### src/rtl/daq_event_packer.sv
// rtl/daq_event_packer.sv - frames 32-bit stream packets into AMC13 64-bit DAQ events
module daq_event_packer #(
    parameter logic [11:0] SOURCE_ID         = 12'h000,
    parameter logic [3:0]  EVT_TYPE          = 4'h1,
    parameter int          MAX_PAYLOAD_WORDS = 1024
) (
    input  logic        clk,
    input  logic        rst_n,
    input  logic        s_axis_tvalid,
    output logic        s_axis_tready,
    input  logic [31:0] s_axis_tdata,
    input  logic        s_axis_tlast,
    output logic        daq_valid,
    output logic        daq_header,
    output logic        daq_trailer,
    output logic [63:0] daq_data,
    input  logic        daq_almost_full,
    input  logic        daq_ready,
    output logic [23:0] event_count,
    output logic [15:0] trunc_count,
    output logic        busy
);

    localparam int            CW       = $clog2(MAX_PAYLOAD_WORDS + 1);
    localparam logic [CW-1:0] LAST_IDX = CW'(MAX_PAYLOAD_WORDS - 1);

    typedef enum logic [1:0] {
        IDLE    = 2'd0,
        PAYLOAD = 2'd1,
        DRAIN   = 2'd2,
        TRAILER = 2'd3
    } state_t;

    state_t        state;
    state_t        state_nxt;
    logic          link_ok;
    logic          tready_c;
    logic          accept;
    logic          emit_hdr;
    logic          emit_trl;
    logic          payload_accept;
    logic          at_last_slot;
    logic [CW-1:0] word_cnt;
    logic [31:0]   hold_lo;
    logic          trunc_flag;
    logic [23:0]   lv1_id;
    logic [23:0]   trl_len;
    logic [63:0]   header_word;
    logic [63:0]   trailer_word;

    assign link_ok      = daq_ready & ~daq_almost_full;
    assign at_last_slot = (word_cnt == LAST_IDX);

    always_ff @(posedge clk or negedge rst_n) begin
        if (!rst_n) begin
            state <= IDLE;
        end else begin
            state <= state_nxt;
        end
    end

    always_comb begin
        state_nxt = state;
        case (state)
            IDLE: begin
                if (s_axis_tvalid && link_ok) begin
                    state_nxt = PAYLOAD;
                end
            end
            PAYLOAD: begin
                if (accept) begin
                    if (s_axis_tlast) begin
                        state_nxt = TRAILER;
                    end else if (at_last_slot) begin
                        state_nxt = DRAIN;
                    end
                end
            end
            DRAIN: begin
                if (accept && s_axis_tlast) begin
                    state_nxt = TRAILER;
                end
            end
            TRAILER: begin
                if (link_ok) begin
                    state_nxt = IDLE;
                end
            end
            default: state_nxt = IDLE;
        endcase
    end

    // Drain keeps tready high even when the link is stalled: nothing is emitted there.
    always_comb begin
        tready_c = 1'b0;
        emit_hdr = 1'b0;
        emit_trl = 1'b0;
        case (state)
            IDLE:    emit_hdr = s_axis_tvalid & link_ok;
            PAYLOAD: tready_c = link_ok;
            DRAIN:   tready_c = 1'b1;
            TRAILER: emit_trl = link_ok;
            default: ;
        endcase
    end

    assign s_axis_tready  = tready_c;
    assign accept         = s_axis_tvalid & tready_c;
    assign payload_accept = accept & (state == PAYLOAD);
    assign busy           = (state != IDLE);

    // word_cnt is capped at MAX_PAYLOAD_WORDS because drained words are not counted.
    assign trl_len      = 24'd2 + ((24'(word_cnt) + 24'd1) >> 1);
    assign header_word  = {4'h5, EVT_TYPE, lv1_id, 12'h000, SOURCE_ID, 8'h00};
    assign trailer_word = {4'hA, 4'h0, trl_len, 16'h0000, 7'h00, trunc_flag, lv1_id[7:0]};

    always_ff @(posedge clk or negedge rst_n) begin
        if (!rst_n) begin
            daq_valid   <= 1'b0;
            daq_header  <= 1'b0;
            daq_trailer <= 1'b0;
            daq_data    <= 64'h0;
            event_count <= 24'h0;
            trunc_count <= 16'h0;
            lv1_id      <= 24'h1;
            word_cnt    <= '0;
            hold_lo     <= 32'h0;
            trunc_flag  <= 1'b0;
        end else begin
            daq_valid   <= 1'b0;
            daq_header  <= 1'b0;
            daq_trailer <= 1'b0;

            if (emit_hdr) begin
                daq_valid  <= 1'b1;
                daq_header <= 1'b1;
                daq_data   <= header_word;
                word_cnt   <= '0;
                trunc_flag <= 1'b0;
            end

            if (payload_accept) begin
                word_cnt <= word_cnt + 1'b1;
                if (!word_cnt[0]) begin
                    if (s_axis_tlast) begin
                        daq_valid <= 1'b1;
                        daq_data  <= {32'h0, s_axis_tdata};
                    end else begin
                        hold_lo <= s_axis_tdata;
                    end
                end else begin
                    daq_valid <= 1'b1;
                    daq_data  <= {s_axis_tdata, hold_lo};
                end
                if (!s_axis_tlast && at_last_slot) begin
                    trunc_flag <= 1'b1;
                end
            end

            if (emit_trl) begin
                daq_valid   <= 1'b1;
                daq_trailer <= 1'b1;
                daq_data    <= trailer_word;
                event_count <= lv1_id;
                lv1_id      <= lv1_id + 24'h1;
                if (trunc_flag && (trunc_count != 16'hFFFF)) begin
                    trunc_count <= trunc_count + 16'h1;
                end
            end
        end
    end

endmodule

### config.mk
export PLATFORM = ihp-sg13g2
export DESIGN_NAME = daq_event_packer
export DESIGN_NICKNAME = d
export VERILOG_FILES = /design/src/rtl/daq_event_packer.sv
export SDC_FILE = /design/constraint.sdc
export NUM_CORES = 1
export LEC_CHECK = 0
export ABC_CLOCK_PERIOD_IN_PS = 1400
export BUFFER_PORTS_ARGS = -buffer_cell sg13g2_buf_2
export CAP_MARGIN = 5
export CORE_MARGIN = 24
export CORE_UTILIZATION = 40
export CTS_BUF_LIST = sg13g2_buf_2 sg13g2_buf_4 sg13g2_buf_8
export CTS_CLUSTER_SIZE = 7
export DETAILED_ROUTE_END_ITERATION = 10
export GPL_TIMING_DRIVEN = 1
export PLACE_DENSITY_LB_ADDON = 0.1
export SLEW_MARGIN = 30
export SYNTH_ARGS = -nofsm -noshare
export SYNTH_HDL_FRONTEND = slang
export SYNTH_SLANG_ARGS = --single-unit
### constraint.sdc
create_clock -name clk -period 1.4 [get_ports clk]
set_clock_uncertainty 0.15 [all_clocks]
set_input_delay 0.28 -clock clk [delete_from_list [all_inputs] [get_ports clk]]
set_output_delay 0.28 -clock clk [all_outputs]
set_load 0.01 [all_outputs]
==> results.sh, run 1 <==
export IMPL_outcome="finished with violations"
export IMPL_violations="max-fanout violations"
export IMPL_ant_nets=0
export IMPL_row_count=50
export IMPL_drtIter0Drc=331
export IMPL_setup_viol=0
export IMPL_synth_seq_cells=177
export IMPL_syn_instance_count=732
export IMPL_tightest_slew_ns=0.232
export IMPL_clkLatencyLatePin_ns=0.31
export IMPL_die_y_um=240
export IMPL_synthToLayoutAreaGrowth_pct=27.6
export IMPL_initial_utilization_pct=40.6
export IMPL_clkSlewWorstSetupHoldPaths_ns=0.03
export IMPL_synthesis_nets=770
export IMPL_core_area_um2=36200
export IMPL_finalWirelength_um=34800
export IMPL_fp_dieW_um=240
export IMPL_clock_root_buffer="buf_8"
export IMPL_nNetsFinal=1094
export IMPL_finalPower_mw=17.1
export IMPL_hold_violations=0
export IMPL_cts_max_level=5
export IMPL_r2r_setup_slack_ns=0.06
export IMPL_cts_sinks=177
export IMPL_pin_count=147
export IMPL_vias=6545
export IMPL_place_congestion=0.537
export IMPL_n_antenna_cell=0
export IMPL_max_freq_ghz=0.742
export IMPL_syn_cell_area_um2=14700
export IMPL_drc=0
export IMPL_num_fill_cells=2023
export IMPL_start_kind="register"
export IMPL_startpoint="state[1]$_DFFE_PN0P_"
export IMPL_p_per_area_nw_per_um2=913
export IMPL_yosysUniqueCellTypes=37
export IMPL_drv_fanout=1
export IMPL_worst_setup_path_end_kind="output port"
export IMPL_drv_slew=0
export IMPL_tns_ns=0
export IMPL_grt_first_pass_wirelength_um=52200
export IMPL_crit_path_end="s_axis_tready"
export IMPL_post_place_ws_ns=-0.302
export IMPL_first_pass_iters=4
export IMPL_layout_min_cycle_time_ns=1.35
export IMPL_worst_slack_ns=0.0515
export IMPL_clk_path_buf_depth=3
export IMPL_wire_per_inst_um=32.5
export IMPL_fin_crit_sh_pct=96.3
export IMPL_critPathMaxFanout=5
export IMPL_grt_pass1_vias=6971
export IMPL_io_buffers=146
export IMPL_place_area_um2=17200
export IMPL_cts_tree="done"
export IMPL_detailed_place_hpwl_um=27400
export IMPL_path_class="reg2out"
export IMPL_die_area_um2=57400
export IMPL_vdd_drop_max_mv=15.5
export IMPL_dp_cells=986
export IMPL_r2r_start="state[0]$_DFFE_PN0P_"
export IMPL_taps=0
export IMPL_hold_path_class="in2reg"
export IMPL_design_area_um2=18700
export IMPL_vias_per_cell=6.12
export IMPL_final_common_cell="buf_2"
export IMPL_cp_arrival_ns=0.92
export IMPL_grt_max_degree=17
export IMPL_leakage_nw=1230
export IMPL_grt_overflow=0
export IMPL_grt_setup_unrepaired="true"
export IMPL_fin_util_pct=51.8
export IMPL_drive_gt1_share_pct=27.8
export IMPL_worstReg2RegEnd="trunc_count[13]$_DFFE_PN0P_"
export IMPL_grt_antenna_before_repair=0
export IMPL_rr_worst_depth=8
export IMPL_grtUsageTotal_pct=7.92
export IMPL_synth_seq_area_share_pct=59.0
export IMPL_critPathRequiredTime_ns=0.97
export IMPL_cts_inserted_buffers=49
export IMPL_maxCapViolations=0
export IMPL_mostFrequentLayoutCells="178 x buf_2, 176 x dfrbpq_1, 99 x nand2_1"
export IMPL_maxSlewHeadroom_pct=90.7
export IMPL_holdWs_ns=0.0219
export IMPL_ys_warn_count=1
export IMPL_synth_area_per_cell_um2=20.1
export IMPL_final_cells=1069
## cell families after synthesis
family | Yosys count | share of synthesized area [%]
buffers and inverters | 87 | 6.15
AND/OR/NAND/NOR | 225 | 13.5
XOR/XNOR | 37 | 3.66
flip-flops | 177 | 59.0
AO/OA/AOI/OAI | 148 | 10.5
multiplexers | 58 | 7.17
## state kept, by name, indices dropped and copies added (netlist names), 2 cells and up
signal,count
word_cnt,11
state,2
daq_data,64
lv1_id,24
event_count,24
trunc_count,16
hold_lo,32
## repair_timing
action	in CTS	in global routing
pin swaps	1	9
gates cloned	0	0
hold endpoints to repair	13	0
endpoints found under the setup margin	15	78
setup buffers	2	9
resized for setup	7	18
hold buffers	10	0
## cells in the mapped netlist
master | count | share of area [%]
a21o_1 | 5 | 0.43
or3_1 | 1 | 0.086
buf_4 | 5 | 0.49
or4_1 | 3 | 0.30
nor2_1 | 23 | 1.1
a221oi_1 | 12 | 1.2
buf_8 | 14 | 2.2
mux2_1 | 58 | 7.2
buf_2 | 26 | 1.6
dfrbpq_1 | 177 | 59
or2_1 | 6 | 0.37
and2_1 | 11 | 0.68
inv_1 | 24 | 0.89
nand2b_2 | 1 | 0.099
o21ai_1 | 25 | 1.5
nand4_1 | 12 | 0.89
and4_1 | 7 | 0.69
a21oi_1 | 39 | 2.4
nand3_1 | 24 | 1.5
inv_4 | 1 | 0.074
nor2b_1 | 4 | 0.25
nor3_1 | 7 | 0.43
and3_1 | 5 | 0.43
nor4_2 | 1 | 0.15
or2_2 | 2 | 0.15
nor3_2 | 3 | 0.33
nand2b_1 | 8 | 0.49
a22oi_1 | 67 | 4.9
xor2_1 | 6 | 0.59
xnor2_1 | 31 | 3.1
nor2b_2 | 1 | 0.086
nand2_1 | 100 | 4.9
nand3b_1 | 2 | 0.17
buf_1 | 17 | 0.84
nand2_2 | 1 | 0.074
nor4_1 | 1 | 0.074
nor2_2 | 2 | 0.15
## report_power, final
group | switching (mW) | internal [mW]
Sequential | 0.618 | 8.87
Clock | 1.51 | 2.59
Combinational | 1.80 | 1.74
Total | 3.93 | 13.2
## per-layer routing
layer | vias up | wire [um] | GRT usage [%]
Metal4 | 2 | 719 | 0.0526
Metal5 | - | 1 | 0
Metal1 | 3378 | - | -
Metal3 | 108 | 15600 | 12.8
Metal2 | 3057 | 18500 | 19.5
## worst min-delay path by stage
stage | endpoint | cells after the start | startpoint | slack (ns)
CTS | daq_data[39]$_DFF_PN0_ | 3 | s_axis_tdata[7] | 0.001
detailed placement | daq_data[29]$_DFF_PN0_ | 2 | hold_lo[29]$_DFFE_PN0P_ | 0.13
finish | daq_data[39]$_DFF_PN0_ | 3 | s_axis_tdata[7] | 0.02
floorplan | daq_data[10]$_DFF_PN0_ | 2 | hold_lo[10]$_DFFE_PN0P_ | 0.11
global route | hold_lo[26]$_DFFE_PN0P_ | 2 | s_axis_tdata[26] | 0.003
global placement | daq_data[30]$_DFF_PN0_ | 2 | hold_lo[30]$_DFFE_PN0P_ | 0.12
## area by class of cell
| type | instances | area (um^2) | area share (%) |
|---|---|---|---|
| multi-input combinational | 468 | 5130 | 27.4 |
| clock buffer | 49 | 1160 | 6.17 |
| sequential | 177 | 8670 | 46.3 |
| timing repair buffer | 335 | 3560 | 19.0 |
| clock inverter | 15 | 81.6 | 0.436 |
| inverter | 25 | 143 | 0.765 |
## worst max-delay path, cell delays in order (launching register included)
cell and delay (ns):
dfrbpq_2 0.20, buf_2 0.10, inv_2 0.06, nand3_1 0.09
o21ai_1 0.06, buf_2 0.11
No activity file was read; power rests on OpenSTA's default activity.
==> run 2: changes to the inputs <==
Settings changed: PLACE_DENSITY_LB_ADDON 0.1 to default.
==> results.sh, run 2 (same netlist as run 1, synthesis figures left out) <==
export IMPL_finalPower_mw=17.1
export IMPL_vias=6543
export IMPL_clk_path_buf_depth=3
export IMPL_core_area_um2=36200
export IMPL_ant_nets=0
export IMPL_finalWirelength_um=33400
export IMPL_drv_slew=0
export IMPL_taps=0
export IMPL_num_fill_cells=2013
export IMPL_place_congestion=0.507
export IMPL_cts_tree="done"
export IMPL_cts_inserted_buffers=49
export IMPL_critPathMaxFanout=7
export IMPL_cp_cell_sequence="buf_1 -> nand2_2 -> or2_1 -> inv_4 -> and3_2 -> buf_4 -> nand4_1 -> xnor2_1"
export IMPL_leakage_nw=1230
export IMPL_tightest_slew_ns=0.243
export IMPL_grt_antenna_before_repair=0
export IMPL_p_per_area_nw_per_um2=918
export IMPL_detailed_place_hpwl_um=26300
export IMPL_grt_first_pass_wirelength_um=50000
export IMPL_place_area_um2=17000
export IMPL_wire_per_inst_um=31.3
export IMPL_cts_sinks=177
export IMPL_nNetsFinal=1092
export IMPL_setup_viol=0
export IMPL_fp_dieW_um=240
export IMPL_grt_overflow=0
export IMPL_clkLatencyLatePin_ns=0.31
export IMPL_grt_pass1_vias=6899
export IMPL_fin_crit_sh_pct=98.6
export IMPL_critPathRequiredTime_ns=1.44
export IMPL_hold_violations=0
export IMPL_top_regs="daq_data: 64 flops, hold_lo: 32 flops"
export IMPL_design_area_um2=18700
export IMPL_path_class="reg2reg"
export IMPL_io_buffers=146
export IMPL_first_pass_iters=5
export IMPL_largest_register_ff_count=64
export IMPL_drt_metal2_wl_um=16900
export IMPL_vias_per_cell=6.13
export IMPL_regMostFlops="daq_data"
export IMPL_worst_setup_path_end_kind="register"
export IMPL_grtUsageTotal_pct=7.65
export IMPL_drtIter0Drc=339
export IMPL_drive_gt1_share_pct=26.3
export IMPL_violations="max-fanout violations"
export IMPL_grt_max_degree=17
export IMPL_r2r_setup_slack_ns=0.02
export IMPL_clock_root_buffer="buf_8"
export IMPL_vdd_drop_max_mv=36.5
export IMPL_die_area_um2=57400
export IMPL_hold_path_class="in2reg"
export IMPL_n_antenna_cell=0
export IMPL_dp_cells=984
export IMPL_critPathSlowestCell="dfrbpq_2"
export IMPL_die_y_um=240
export IMPL_mostFrequentLayoutCells="177 x buf_2, 175 x dfrbpq_1, 100 x nand2_1, 100 x buf_1, 72 x buf_8"
export IMPL_outcome="finished with violations"
export IMPL_grt_setup_unrepaired="true"
export IMPL_synthToLayoutAreaGrowth_pct=27.0
export IMPL_row_count=50
export IMPL_regArea_um2=8670
export IMPL_multi_input_area_um2=5120
export IMPL_fin_util_pct=51.5
export IMPL_cts_max_level=5
export IMPL_final_cells=1067
export IMPL_final_common_cell="buf_2"
export IMPL_pin_count=147
export IMPL_start_kind="register"
export IMPL_dr_wl_metal3_um=15300
export IMPL_clkSlewWorstSetupHoldPaths_ns=0.03
export IMPL_max_freq_ghz=0.725
export IMPL_layout_min_cycle_time_ns=1.38
export IMPL_max_stage_delay_ns=0.20
export IMPL_cp_arrival_ns=1.42
export IMPL_drv_fanout=1
export IMPL_initial_utilization_pct=40.6
export IMPL_maxSlewHeadroom_pct=90.3
export IMPL_maxCapViolations=0
export IMPL_metal4_length_um=1180
export IMPL_drc=0
## run 2: cell types whose count changed in the layout (fill, tap and decap cells not counted), moves of 2 or more
cell           delta
buf_1             +4
buf_16            +2
buf_4             -4
buf_8            -12
dlygate4sd3_1     +9
## run 2: what timing repair did
| action | 4_1_cts | 5_1_grt |
|---|---|---|
| hold endpoints to repair | 18 | 5 |
| setup buffers | 0 | 0 |
| endpoints found under the setup margin | 1 | 70 |
| resized for setup | 8 | 10 |
| hold buffers | 14 | 5 |
| pin swaps | 0 | 2 |
## run 2: area by class of cell
| cell class | count | area share, % |
|---|---|---|
| clock buffers | 49 | 6.19 |
| clock inverters | 15 | 0.438 |
| inverters | 25 | 0.768 |
| multi-input cells | 468 | 27.5 |
| flip-flops and latches | 177 | 46.5 |
| repair buffers | 333 | 18.7 |
## run 2: stage by stage
stage / hold slack (ns) / setup WS, ns / setup TNS [ns]
2_1_floorplan: 0.110 / 0.00780 / 0
3_3_place_gp: 0.116 / -0.120 / -7.61
3_5_place_dp: 0.118 / -0.144 / -9.02
4_1_cts: 0.00613 / -0.00739 / -0.0142
5_1_grt: 0.000865 / -0.00582 / -0.0114
6_report: 0.0271 / 0.0201 / 0
## run 2: path summary, 6_finish.rpt
check | startpoint | to | cells past startpoint
setup / recovery | state[0]$_DFFE_PN0P_ | lv1_id[20]$_DFFE_PN0P_ | 8
hold / removal | s_axis_tdata[14] | daq_data[46]$_DFF_PN0_ | 3
setup reg to reg | state[0]$_DFFE_PN0P_ | lv1_id[20]$_DFFE_PN0P_ | 8
hold reg to reg | hold_lo[29]$_DFFE_PN0P_ | daq_data[29]$_DFF_PN0_ | 2
max in group asynchronous | rst_n | hold_lo[17]$_DFFE_PN0P_ | 4
min in group asynchronous | rst_n | trunc_count[5]$_DFFE_PN0P_ | 2
## run 2: per-layer routing
layer,vias up,share of wire [%],global-route usage [%]
Metal4,8,3.5,0.210
Metal5,-,0.18,0
Metal1,3366,-,-
Metal2,3021,50,18.4
Metal3,148,46,12.6
## run 2: power by group
| part | internal [mW] | switching [mW] | total (mW) |
|---|---|---|---|
| Sequential | 8.87 | 0.577 | 9.44 |
| Clock | 2.60 | 1.52 | 4.12 |
| Combinational | 1.74 | 1.83 | 3.57 |
| Total | 13.2 | 3.93 | 17.1 |
## run 2: critical path, delay by kind of cell (launching register included)
kind,cells,cell delay (ns)
simple gates,4,0.53
buf+inv,3,0.26
xor+xnor,1,0.12
flops,1,0.20
==> run 3: changes to the inputs <==
Settings changed: CORE_UTILIZATION 40 to 52, PLACE_DENSITY from default to 0.8.
==> results.sh, run 3 (same netlist as run 1, synthesis figures left out) <==
export IMPL_outcome="finished with violations"
export IMPL_violations="max-fanout violations"
export IMPL_vdd_drop_max_mv=27.3
export IMPL_finalWirelength_um=31600
export IMPL_wire_per_inst_um=30.0
export IMPL_cts_inserted_buffers=49
export IMPL_layout_min_cycle_time_ns=1.33
export IMPL_clkLatencyLatePin_ns=0.30
export IMPL_grt_antenna_before_repair=0
export IMPL_finalPower_mw=17.0
export IMPL_io_buffers=146
export IMPL_max_freq_ghz=0.750
export IMPL_p_per_area_nw_per_um2=926
export IMPL_taps=0
export IMPL_cts_tree="done"
export IMPL_cts_sinks=177
export IMPL_startpoint="state[1]$_DFFE_PN0P_"
export IMPL_drive_gt1_share_pct=26.7
export IMPL_rr_worst_depth=7
export IMPL_top_regs="daq_data: 64 flops, hold_lo: 32 flops"
export IMPL_path_class="reg2reg"
export IMPL_die_area_um2=46700
export IMPL_ant_nets=0
export IMPL_maxSlewHeadroom_pct=90.2
export IMPL_place_congestion=0.542
export IMPL_synthToLayoutAreaGrowth_pct=25.1
export IMPL_cts_max_level=5
export IMPL_cp_arrival_ns=1.36
export IMPL_worst_setup_path_end_kind="register"
export IMPL_vias_per_cell=6.21
export IMPL_fin_util_pct=67.3
export IMPL_drc=0
export IMPL_die_y_um=216
export IMPL_clk_path_buf_depth=3
export IMPL_leakage_nw=702
export IMPL_fp_dieW_um=216
export IMPL_nNetsFinal=1076
export IMPL_core_area_um2=27300
export IMPL_pin_count=147
export IMPL_start_kind="register"
export IMPL_drv_slew=0
export IMPL_detailed_place_hpwl_um=24900
export IMPL_hold_violations=0
export IMPL_initial_utilization_pct=53.8
export IMPL_n_antenna_cell=0
export IMPL_hold_path_class="in2reg"
export IMPL_r2r_setup_slack_ns=0.07
export IMPL_critPathRequiredTime_ns=1.43
export IMPL_row_count=43
export IMPL_tightest_slew_ns=0.246
export IMPL_drv_fanout=1
export IMPL_grt_max_degree=17
export IMPL_r2r_start="state[1]$_DFFE_PN0P_"
export IMPL_largest_register_ff_count=64
export IMPL_first_pass_iters=4
export IMPL_drtIter0Drc=312
export IMPL_clkSlewWorstSetupHoldPaths_ns=0.03
export IMPL_num_fill_cells=1258
export IMPL_final_common_cell="dfrbpq_1"
export IMPL_grt_overflow=0
export IMPL_worstReg2RegEnd="daq_data[37]$_DFF_PN0_"
export IMPL_grtUsageTotal_pct=8.80
export IMPL_grt_first_pass_wirelength_um=47600
export IMPL_fin_crit_sh_pct=95.2
export IMPL_vias=6525
export IMPL_mostFrequentLayoutCells="175 x dfrbpq_1, 171 x buf_2, 99 x nand2_1"
export IMPL_clock_root_buffer="buf_8"
export IMPL_maxCapViolations=0
export IMPL_crit_path_end="daq_data[37]$_DFF_PN0_"
export IMPL_setup_viol=0
export IMPL_regMostFlops="daq_data"
export IMPL_critPathMaxFanout=7
export IMPL_grt_pass1_vias=6661
-- run 3: cell count changes in the layout (fill, tap and decap cells not counted), sizes merged --
cell,delta
buf,-4
dlygate4sd3,-12
-- run 3: metal layers --
| layer | part of all wire (%) | global-route usage, % | vias up | routed length [um] |
|---|---|---|---|---|
| Metal5 | 0.15 | 0 | - | 47 |
| Metal4 | 3.9 | 0.111 | 5 | 1230 |
| Metal3 | 45 | 14.5 | 182 | 14200 |
| Metal2 | 51 | 21.3 | 2991 | 16000 |
| Metal1 | - | - | 3347 | - |
-- run 3: area by class of cell --
class / instances / area (um^2) / area share (%)
sequential: 177 / 8670 / 47.2
multi-input combinational: 468 / 5130 / 27.9
timing repair buffer: 317 / 3190 / 17.4
clock buffer: 49 / 1160 / 6.29
inverter: 25 / 143 / 0.780
clock inverter: 15 / 81.6 / 0.444
-- run 3: worst min-delay path by stage --
stage	start	to	cells past startpoint
6_report	s_axis_tdata[15]	daq_data[15]$_DFF_PN0_	3
5_1_grt	s_axis_tdata[8]	daq_data[40]$_DFF_PN0_	3
4_1_cts	s_axis_tdata[16]	daq_data[16]$_DFF_PN0_	3
3_5_place_dp	hold_lo[20]$_DFFE_PN0P_	daq_data[20]$_DFF_PN0_	2
3_3_place_gp	hold_lo[17]$_DFFE_PN0P_	daq_data[17]$_DFF_PN0_	2
2_1_floorplan	hold_lo[10]$_DFFE_PN0P_	daq_data[10]$_DFF_PN0_	2
-- run 3: where the power goes --
part / internal (mW) / switching [mW] / total [mW]
Sequential: 8.87 / 0.635 / 9.50
Combinational: 1.67 / 1.77 / 3.44
Clock: 2.59 / 1.48 / 4.07
-- run 3: critical path, cell delays in order, from the launching register on --
cell	delay (ns)
dfrbpq_2	0.22
nand2b_1	0.11
buf_1	0.10
nor2_2	0.11
nand2_2	0.10
buf_1	0.15
a221oi_1	0.18
a22oi_1	0.10
-- run 3: stage by stage --
stage                     setup TNS, ns  hold WS [ns]  worst slack (ns)  std cells  area, um^2
after global routing           -0.00977       0.00436          -0.00619       1051       18400
after detailed placement          -5.25         0.119            -0.121        975       16900
after global placement            -3.79         0.117            -0.103        973       16900
final                                 0        0.0266            0.0670       1051       18400
after floorplan                       0         0.110           0.00780        732       14700
after CTS                             0       0.00256           0.00339       1043       18200
-- run 3: repair_timing --
| item | 4_1_cts | 5_1_grt |
|---|---|---|
| endpoints found under the hold margin | 4 | 3 |
| hold buffers | 4 | 3 |
| pin swaps | 0 | 5 |
| gates resized for setup | 3 | 12 |
| setup buffers | 0 | 5 |
| endpoints found under the setup margin | 1 | 79 |
